$ cat src/rtl/vol_meter_display.sv
// Segmented volume bar with frame-synchronous release and 2-cycle pixel pipe (oled_data follows pixel_index, no stall).
// Optional peak-hold marker is compiled in when PEAK_HOLD_EN is defined.
module vol_meter_display #(
    parameter int SCR_W          = 96,
    parameter int SCR_H          = 64,
    parameter int LEVELS         = 16,
    parameter int LVL_W          = 5,
    parameter int SEG_PITCH      = 3,
    parameter int BAR_X0         = 40,
    parameter int BAR_X1         = 55,
    parameter int BAR_Y_BOT      = 58,
    parameter int RELEASE_FRAMES = 4,
    parameter int HOLD_FRAMES    = 30
) (
    input  logic             clk,
    input  logic             rst,
    input  logic             frame_tick,
    input  logic             level_valid,
    input  logic [LVL_W-1:0] level_in,
    input  logic [1:0]       bor_sel,
    input  logic [1:0]       theme,
    input  logic [12:0]      pixel_index,
    output logic [15:0]      oled_data
);
    localparam int XW = $clog2(SCR_W + 1);
    localparam int YW = $clog2(8192 / SCR_W + 1);
    localparam int RW = (RELEASE_FRAMES > 1) ? $clog2(RELEASE_FRAMES) : 1;
    localparam logic [LVL_W-1:0] LEV_MAX  = LVL_W'(LEVELS);
    localparam logic [LVL_W-1:0] LVL_ONE  = LVL_W'(1);
    localparam logic [RW-1:0]    REL_LAST = RW'(RELEASE_FRAMES - 1);
    localparam logic [RW-1:0]    REL_ONE  = RW'(1);
    localparam logic [12:0]      W13      = 13'(SCR_W);
    localparam logic [12:0]      NPIX     = 13'(SCR_W * SCR_H);

    if ((1 << LVL_W) <= LEVELS || RELEASE_FRAMES < 1 || HOLD_FRAMES < 1) begin : g_bad_params
        $error("vol_meter_display: inconsistent parameters");
    end

    logic [LVL_W-1:0] clamped;
    logic [LVL_W-1:0] frame_max_q, frame_max_d;
    logic [LVL_W-1:0] disp_q, disp_d;
    logic [RW-1:0]    rel_q, rel_d;

    assign clamped = (level_in > LEV_MAX) ? LEV_MAX : level_in;

    // A sample coinciding with frame_tick belongs to the next frame.
    always_comb begin
        frame_max_d = frame_max_q;
        disp_d      = disp_q;
        rel_d       = rel_q;
        if (frame_tick) begin
            frame_max_d = level_valid ? clamped : '0;
            if (frame_max_q >= disp_q) begin
                disp_d = frame_max_q;
                rel_d  = '0;
            end else if (rel_q == REL_LAST) begin
                disp_d = disp_q - LVL_ONE;
                rel_d  = '0;
            end else begin
                rel_d = rel_q + REL_ONE;
            end
        end else if (level_valid && (clamped > frame_max_q)) begin
            frame_max_d = clamped;
        end
    end

    always_ff @(posedge clk or posedge rst) begin
        if (rst) begin
            frame_max_q <= '0;
            disp_q      <= '0;
            rel_q       <= '0;
        end else begin
            frame_max_q <= frame_max_d;
            disp_q      <= disp_d;
            rel_q       <= rel_d;
        end
    end

`ifdef PEAK_HOLD_EN
    localparam int HW = $clog2(HOLD_FRAMES + 1);
    localparam logic [HW-1:0] HOLD_INIT = HW'(HOLD_FRAMES);
    localparam logic [HW-1:0] HOLD_ONE  = HW'(1);

    logic [LVL_W-1:0] peak_q, peak_d;
    logic [HW-1:0]    hold_q, hold_d;

    always_comb begin
        peak_d = peak_q;
        hold_d = hold_q;
        if (frame_tick) begin
            if (disp_d >= peak_q) begin
                peak_d = disp_d;
                hold_d = HOLD_INIT;
            end else if (hold_q != '0) begin
                hold_d = hold_q - HOLD_ONE;
            end else begin
                peak_d = ((peak_q - LVL_ONE) > disp_d) ? (peak_q - LVL_ONE) : disp_d;
            end
        end
    end

    always_ff @(posedge clk or posedge rst) begin
        if (rst) begin
            peak_q <= '0;
            hold_q <= '0;
        end else begin
            peak_q <= peak_d;
            hold_q <= hold_d;
        end
    end
`endif

    logic [XW-1:0] x_q;
    logic [YW-1:0] y_q;
    logic          in_range_q;
    logic [15:0]   pix_d;
    int            xi, yi, bw, d, k;
    logic          border, in_bar, lit;

    function automatic logic [15:0] seg_colour(input int seg, input logic [1:0] th);
        logic [1:0] band;
        band = (seg <= LEVELS / 2) ? 2'd0 : (seg <= (3 * LEVELS) / 4) ? 2'd1 : 2'd2;
        case (th)
            2'd1:    seg_colour = (band == 2'd0) ? 16'h07FF : (band == 2'd1) ? 16'h001F : 16'hF81F;
            2'd2:    seg_colour = 16'hFFFF;
            default: seg_colour = (band == 2'd0) ? 16'h07E0 : (band == 2'd1) ? 16'hFFE0 : 16'hF800;
        endcase
    endfunction

    // d counts rows upward from the bottom of segment 1; the last row of each pitch is the gap.
    always_comb begin
        xi     = int'(x_q);
        yi     = int'(y_q);
        bw     = (bor_sel == 2'd0) ? 0 : (bor_sel == 2'd2) ? 3 : 1;
        d      = BAR_Y_BOT - yi;
        k      = d / SEG_PITCH + 1;
        border = (xi < bw) || (xi >= SCR_W - bw) || (yi < bw) || (yi >= SCR_H - bw);
        in_bar = (xi >= BAR_X0) && (xi <= BAR_X1) && (d >= 0) && (d < LEVELS * SEG_PITCH)
                 && ((d % SEG_PITCH) != SEG_PITCH - 1);
`ifdef PEAK_HOLD_EN
        lit    = (k <= int'(disp_q)) || (k == int'(peak_q));
`else
        lit    = (k <= int'(disp_q));
`endif
        pix_d  = 16'h0000;
        if (!in_range_q) begin
            pix_d = 16'h0000;
        end else if (border) begin
            pix_d = 16'hFFFF;
        end else if (in_bar && lit) begin
            pix_d = seg_colour(k, theme);
        end
    end

    always_ff @(posedge clk or posedge rst) begin
        if (rst) begin
            x_q        <= '0;
            y_q        <= '0;
            in_range_q <= 1'b0;
            oled_data  <= 16'h0000;
        end else begin
            x_q        <= XW'(pixel_index % W13);
            y_q        <= YW'(pixel_index / W13);
            in_range_q <= (pixel_index < NPIX);
            oled_data  <= pix_d;
        end
    end
endmodule
$ cat config.mk
export PLATFORM = asap7
export DESIGN_NAME = vol_meter_display
export DESIGN_NICKNAME = d
export VERILOG_FILES = /design/src/rtl/vol_meter_display.sv
export SDC_FILE = /design/constraint.sdc
export NUM_CORES = 1
export LEC_CHECK = 0
export ABC_AREA = 0
export BUFFER_PORTS_ARGS = -buffer_cell BUFx3_ASAP7_75t_R
export CAP_MARGIN = 25
export CELL_PAD_IN_SITES_DETAIL_PLACEMENT = 0
export CELL_PAD_IN_SITES_GLOBAL_PLACEMENT = 1
export CORE_MARGIN = 1.2
export CORE_UTILIZATION = 45
export CORNER = BC
export DETAILED_ROUTE_END_ITERATION = 8
export MAX_ROUTING_LAYER = M5
export PLACE_DENSITY = 0.76
export SETUP_SLACK_MARGIN = 5.0
export SLEW_MARGIN = 5
export SYNTH_ARGS = -nofsm -noshare
export SYNTH_HDL_FRONTEND = slang
export SYNTH_SLANG_ARGS = --single-unit
$ cat constraint.sdc
# times in ps, capacitances in fF
create_clock -name clk -period 475 [get_ports clk]
set_input_delay 23.75 -clock clk [delete_from_list [all_inputs] [get_ports clk]]
set_output_delay 23.75 -clock clk [all_outputs]
set_load 2 [all_outputs]
After elaboration in Yosys (flattened, before gate mapping). Cells that the tools add are included. W data, S select, Z words.

Order comparisons: 15. Add/subtract/negate cells: 6. Multiplexer cells: 20. Reduce and logical (&&, ||, !) cells: 14. Div/mod/pow operators: 4. Equality and inequality tests: 6.

Operator list (count): $mux W16 (6); $le A32 B5 Y1 const B (2); $add A32 B2 Y32 const B (1); $div A32 B3 Y32 const B (1); $le A32 B6 Y1 (1); $mod A32 B3 Y32 const B (1); $ne A32 B3 Y1 const B (1); $pmux W16 S2 (1); $mux W5 (6); $ge A8 B8 Y1 (2); $sub A7 B2 Y8 const A (2); $lt A7 B2 Y1 (2); $div A13 B7 Y13 const B (1); $lt A13 B13 Y1 const B (1); $mod A13 B7 Y13 const B (1); $mux W2 (6); $mux W11 (1); $ge A8 B1 Y1 const B (1); $lt A8 B7 Y1 const B (1); $sub A6 B7 Y8 const A (1); $ge A7 B6 Y1 const B (1); $le A7 B6 Y1 const B (1); $eq A2 B2 Y1 const B (3); $logic_and A1 B1 Y1 (6); other kinds (10) (15).

Flip-flop bits (word level): 43. Word-level logic and storage cells: 72.

Longest topological paths before layout.
Depth after elaboration: 13. Depth in mapped cells: 17.

Worst setup path after synthesis. OpenSTA, ideal clock, no wires.

Path type: register -> register. Start: register y_q[1]. End: register oled_data[10]. Setup slack: 89.3 ps. Data arrival time: 371.0 ps. Clock period less this slack: 385.7 ps. Required time: 460.2 ps. Cell stages (with the launch flop): 17. Path buffers: 2. Path through: DFFASRHQNx1 BUFx6f OA211x2 AO31x2 AOI221x1 AND2x2 BUFx6f AO221x1 OA211x2 AOI211x1 XNOR2x2 NAND2x2 NAND3x1 AO21x1 AO221x1 OA31x2 OA211x2.

Longest elaborated chain between the ends: 13. Elaborated cells between the ends (all ways): 29. Classes of those cells: add/sub: 2; div: 2; order compare: 7; eq/ne: 2; mux: 9; reduce/logical: 7.

RTL lines: from (decl) (RTL line 114) `logic [YW-1:0] y_q;`; from (signal assigned) (RTL line 163) `y_q <= YW'(pixel_index / W13);`; $sub A6 B7 Y8 (RTL line 135) `d = BAR_Y_BOT - yi;`; $div A32 B3 Y32 (RTL line 136) `k = d / SEG_PITCH + 1;`; $add A32 B2 Y32 (RTL line 136); $le A32 B5 Y1 (RTL line 122) `band = (seg <= LEVELS / 2) ? 2'd0 : (seg <= (3 * LEVELS) / 4) ? 2'd1 : 2'd2;`; $mux W2 (2 in a row) (RTL line 122); $eq A2 B1 Y1 (RTL line 126) `default: seg_colour = (band == 2'd0) ? 16'h07E0 : (band == 2'd1) ? 16'hFFE0 : 16'hF800;`; $mux W11 (RTL line 126); $mux W16 (RTL line 126); $pmux W16 S2 (RTL line 123) `case (th)`; $mux W16 (RTL line 150) `end else if (in_bar && lit) begin`; $mux W16 * (RTL line 148) `end else if (border) begin`; $mux W16 * (RTL line 146) `if (!in_range_q) begin`; via pix_d[10] (RTL line 116) `logic [15:0] pix_d;`; to (signal assigned) (RTL line 165) `oled_data <= pix_d;`; to (decl) (RTL line 23) `output logic [15:0] oled_data`.

Mark *: on every way through the listed nets, which the timed path passes. The rest lies on a longest branch. A chain may end at the register's enable or synchronous reset.

Worst setup path in the final report.
Start: register y_q[4]. End: register oled_data[10].

The elaborated chain is that of the path after synthesis.

==> impl.org <==
** Run status
- The run finished with clean final reports.

** Synth
- Of the synthesized area, sequential elements account for 21.6%.
- Number of synthesized register bits :: 30
- Area contributors post-synth :: DFFASRHQNx1_ASAP7_75t_R, OA21x2_ASAP7_75t_R, AO21x1_ASAP7_75t_R
- In the synthesized netlist, the cells that appear most often are INVx1_ASAP7_75t_R, AO21x1_ASAP7_75t_R, AND2x2_ASAP7_75t_R, DFFASRHQNx1_ASAP7_75t_R, OA21x2_ASAP7_75t_R.
- The synthesized design devotes to its leading area cell type 21.6% of total area.
- Post-Syn Instances :: 444
- For this run, the number of Yosys warnings is 1.
- Syn avg cell area :: 0.119 sq um
- Distinct cell type count of the synthesized netlist :: 51
- Ys async rst share :: 100%
- Post-synthesis cell type with the largest combined area :: DFFASRHQNx1_ASAP7_75t_R
- Among all flip-flop cells after synthesis, the most frequent one is DFFASRHQNx1_ASAP7_75t_R.
- Post-synth design cell area :: 52.7 sq um
- Yosys instantiated no cell more often than INVx1_ASAP7_75t_R.

** STA
- The final number of max-transition violations came to 0.
- Between clock sinks in the finished design, the worst skew comes to 2.14 ps.
- For this run, the top clock speed supported by timing is 2.31 GHz.
- Of the available clock period, the critical path in the final layout requires 91.3%.
- Accumulated negative setup slack :: 0 ps
- Measured against its own limit, the worst slew margin works out to 41.2%.
- Number of failing hold endpoints at the final stage :: 0
- Crit path setup slack, layout :: 41.4 ps
- Slew of the pin with the lowest slew margin :: 188 ps
- Final Critical Period :: 434 ps
- Setup repair after global routing left no endpoint under its margin.
- Setup violators final :: 0

** CTS
- Buffers added to address setup during post-CTS repair amount to 0.
- Clock tree from TritonCTS :: done
- Max H-tree Level :: 2
- Insertion delay of the later-clocked pin in the worst-skew pair :: 41 ps
- Reg clk slew, reported paths :: 16 ps
- Cts-stage hold buffer count :: 14
- Post-CTS resize count :: 0
- The root buffer cell chosen for the clock tree is BUFx4_ASAP7_75t_R.
- Sink count of the clock tree :: 30
- TritonCTS Buffers :: 5
- Buffer levels on the longest clock path :: 2

** Critical path
- Tracing the worst setup path back leads to its startpoint at y_q[4].
- Data on the critical path arrives at its endpoint at 461 ps.
- Data on the critical path is required at its endpoint by 502 ps.
- Crit Path Max Fanout :: 11
- The worst register-to-register path begins at y_q[4].
- STA classifies the critical path startpoint as a register.
- Worst-case reg-to-reg path depth :: 14
- The worst setup path is captured at a register.
- The endpoint identified for the worst register-to-register timing path is oled_data[10].
- Slack of the worst reg-to-reg path :: 41 ps
- In this run the worst setup path terminates at oled_data[10].
- Critical path class :: register to register

** Placement
- During placement, the flow inserted port buffers numbering 41.
- Post-Place Cell Area :: 56.3 sq um
- Routability congestion estimate :: 0.619
- Worst setup slack after placement :: 48.0 ps
- Placed wire-length estimate after detailed placement :: 792 microns

** Detailed routing
- WL per Instance :: 1.73 microns
- For this run, the detailed router's first-pass iteration total came to 3.
- For this run, design rule violations remaining after detail routing come to 0.
- Total M4 wirelength after detailed routing :: 51 microns
- For this block, the via count after detailed routing is 4031.
- M3 wire len :: 520 microns
- The count of nets left with antenna violations once routing finished came out at 0.
- After detailed routing, the wire length on M2 is 410 microns.
- Detailed Route Iter0 Violations :: 66
- Vias per std cell :: 6.95
- The routed design has 1000 microns of wire.

** Global route
- The first global-routing pass estimated 1710 microns of wire.
- Total routing usage reported by global routing :: 9.11%
- Congestion Overflow GR :: 0
- Entering global routing, the biggest net connects 31 pins.
- The via count of the first global-routing pass was 3683.

** Layout
- Cells with a size suffix above 1 make up 38.0% of the layout.
- Cell area after layout :: 58.3 sq um
- Count of filler cells inserted in the layout :: 651
- The repair_antennas step left the layout with diodes totalling 0.
- The net count of the finished layout is 527.
- Relative to the synthesized area, the layout overhead comes to 10.7%.

** Floorplanning
- The die covers 175 sq um.
- Die outline width :: 13.2 microns
- Initial core utilization :: 46.6%
- I/O pin cnt :: 42
- Core area :: 113 sq um
- Die Y-Extent :: 13.2 microns
- The initialized floorplan defines 39 standard-cell rows.

** Power
- The clock network burns 12.9% of the power.
- Static Leak :: 0.0333 uW
- Net load switching power :: 286 uW
- Worst voltage drop across the vdd grid :: 0.00505 V
- Combinational fraction of design power :: 67.9%
- Power spread over the standard cell area amounts to 11200 nW/um^2.
- Reg power frac :: 19.2%
- Switching Fraction :: 43.9%
- Internal power consumption :: 366 uW

** Hold path
- Cells on Worst Hold Path :: 4
- The min-delay analysis places its worst path in the category input port to register.

** Flow run
- Maximum capacitance violations :: 0
layout by cell type (no fill, tap or decap), types with 3 or more instances in the layout:
cell type,Yosys,layout
INVx1_ASAP7_75t_R,54,54
BUFx3_ASAP7_75t_R,1,45
AO21x1_ASAP7_75t_R,32,32
OA21x2_ASAP7_75t_R,30,30
AND2x2_ASAP7_75t_R,30,30
DFFASRHQNx1_ASAP7_75t_R,30,30
TIEHIx1_ASAP7_75t_R,1,30
AND3x1_ASAP7_75t_R,26,26
NAND2x1_ASAP7_75t_R,21,21
OAI21x1_ASAP7_75t_R,20,20
OR3x1_ASAP7_75t_R,19,19
OA211x2_ASAP7_75t_R,18,18
NOR2x1_ASAP7_75t_R,17,17
BUFx2_ASAP7_75t_R,26,14
MAJx2_ASAP7_75t_R,11,11
AO221x1_ASAP7_75t_R,8,8
AOI21x1_ASAP7_75t_R,7,7
OR2x2_ASAP7_75t_R,6,6
AO22x1_ASAP7_75t_R,6,6
AOI211x1_ASAP7_75t_R,6,6
AND4x1_ASAP7_75t_R,5,5
OR4x1_ASAP7_75t_R,5,5
AO31x2_ASAP7_75t_R,5,5
BUFx4_ASAP7_75t_R,0,5
AO32x1_ASAP7_75t_R,4,4
OAI22x1_ASAP7_75t_R,4,4
XNOR2x1_ASAP7_75t_R,4,4
XNOR2x2_ASAP7_75t_R,4,4
AND5x1_ASAP7_75t_R,3,3
AOI221x1_ASAP7_75t_R,3,3
OR3x2_ASAP7_75t_R,3,3
AND4x2_ASAP7_75t_R,3,3
power groups by stage:
stage | clock, uW | sequential, uW | combinational, uW
4_1_cts | 86.0 | 125 | 443
5_1_grt | 89.3 | 127 | 463
3_3_place_gp | 0 | 127 | 437
3_5_place_dp | 0 | 127 | 438
2_1_floorplan | 0 | 120 | 418
6_report | 84.3 | 125 | 443
critical path, stage by stage, from the launching register on:
cell and delay (ps):
DFFASRHQNx1_ASAP7_75t_R 67, OR2x2_ASAP7_75t_R 32, OA211x2_ASAP7_75t_R 25, AO221x1_ASAP7_75t_R 42, AND3x2_ASAP7_75t_R 25, AO32x1_ASAP7_75t_R 25
NAND2x1_ASAP7_75t_R 12, AO31x2_ASAP7_75t_R 22, AND3x1_ASAP7_75t_R 39, OA21x2_ASAP7_75t_R 25, XOR2x1_ASAP7_75t_R 22, AND2x2_ASAP7_75t_R 19
AO221x1_ASAP7_75t_R 19, OA31x2_ASAP7_75t_R 24, OA211x2_ASAP7_75t_R 19
cell type report:
type	instances	area [sq um]	share of cell area, %
multi-input cells	319	34.9	59.8
flip-flops and latches	30	11.4	19.5
repair buffers	59	4.96	8.50
inverters	56	2.52	4.32
well taps	78	2.27	3.90
tie cells	30	1.31	2.25
clock buffers	7	0.919	1.57
clock inverters	1	0.0875	0.150
cells by family after synthesis:
group           synth area share [%]
compound gates                  34.0
simple gates                    25.9
other cells                   0.0830
xor+xnor                        3.48
buf+inv                         12.1
flops                           21.6
fa+ha+maj                       2.74
registers in the layout, indices dropped and copies added (netlist names):
register     cells
disp_q           5
frame_max_q      5
in_range_q       1
oled_data        3
rel_q            2
x_q              7
y_q              7
worst min-delay path by stage:
stage / from / endpoint
floorplan: pixel_index[0] / x_q[0]
global placement: pixel_index[2] / x_q[2]
detailed placement: pixel_index[1] / x_q[1]
CTS: level_in[1] / frame_max_q[1]
global route: level_in[1] / frame_max_q[1]
finish: level_in[1] / frame_max_q[1]
routing by layer:
layer,up-vias,share of wire (%),global-route usage [%]
M1,1637,-,-
M2,2205,41,16.4
M3,159,52,14.9
M4,30,5.1,1.03
M5,0,2.3,1.43
M6,0,0,-
M7,-,0,-
through the flow:
| stage | total power, uW | instances | hold slack (ps) | utilization, % |
|---|---|---|---|---|
| floorplan | 539 | 473 | 13.8 | - |
| global placement | 564 | 558 | 24.0 | 49.8 |
| detailed placement | 566 | 558 | 24.0 | 49.8 |
| CTS | 654 | 580 | 0.648 | 51.6 |
| global route | 679 | 580 | 0.810 | 51.6 |
| finish | 652 | 580 | 1.29 | 51.6 |
Power figures use the tool's default switching activity.
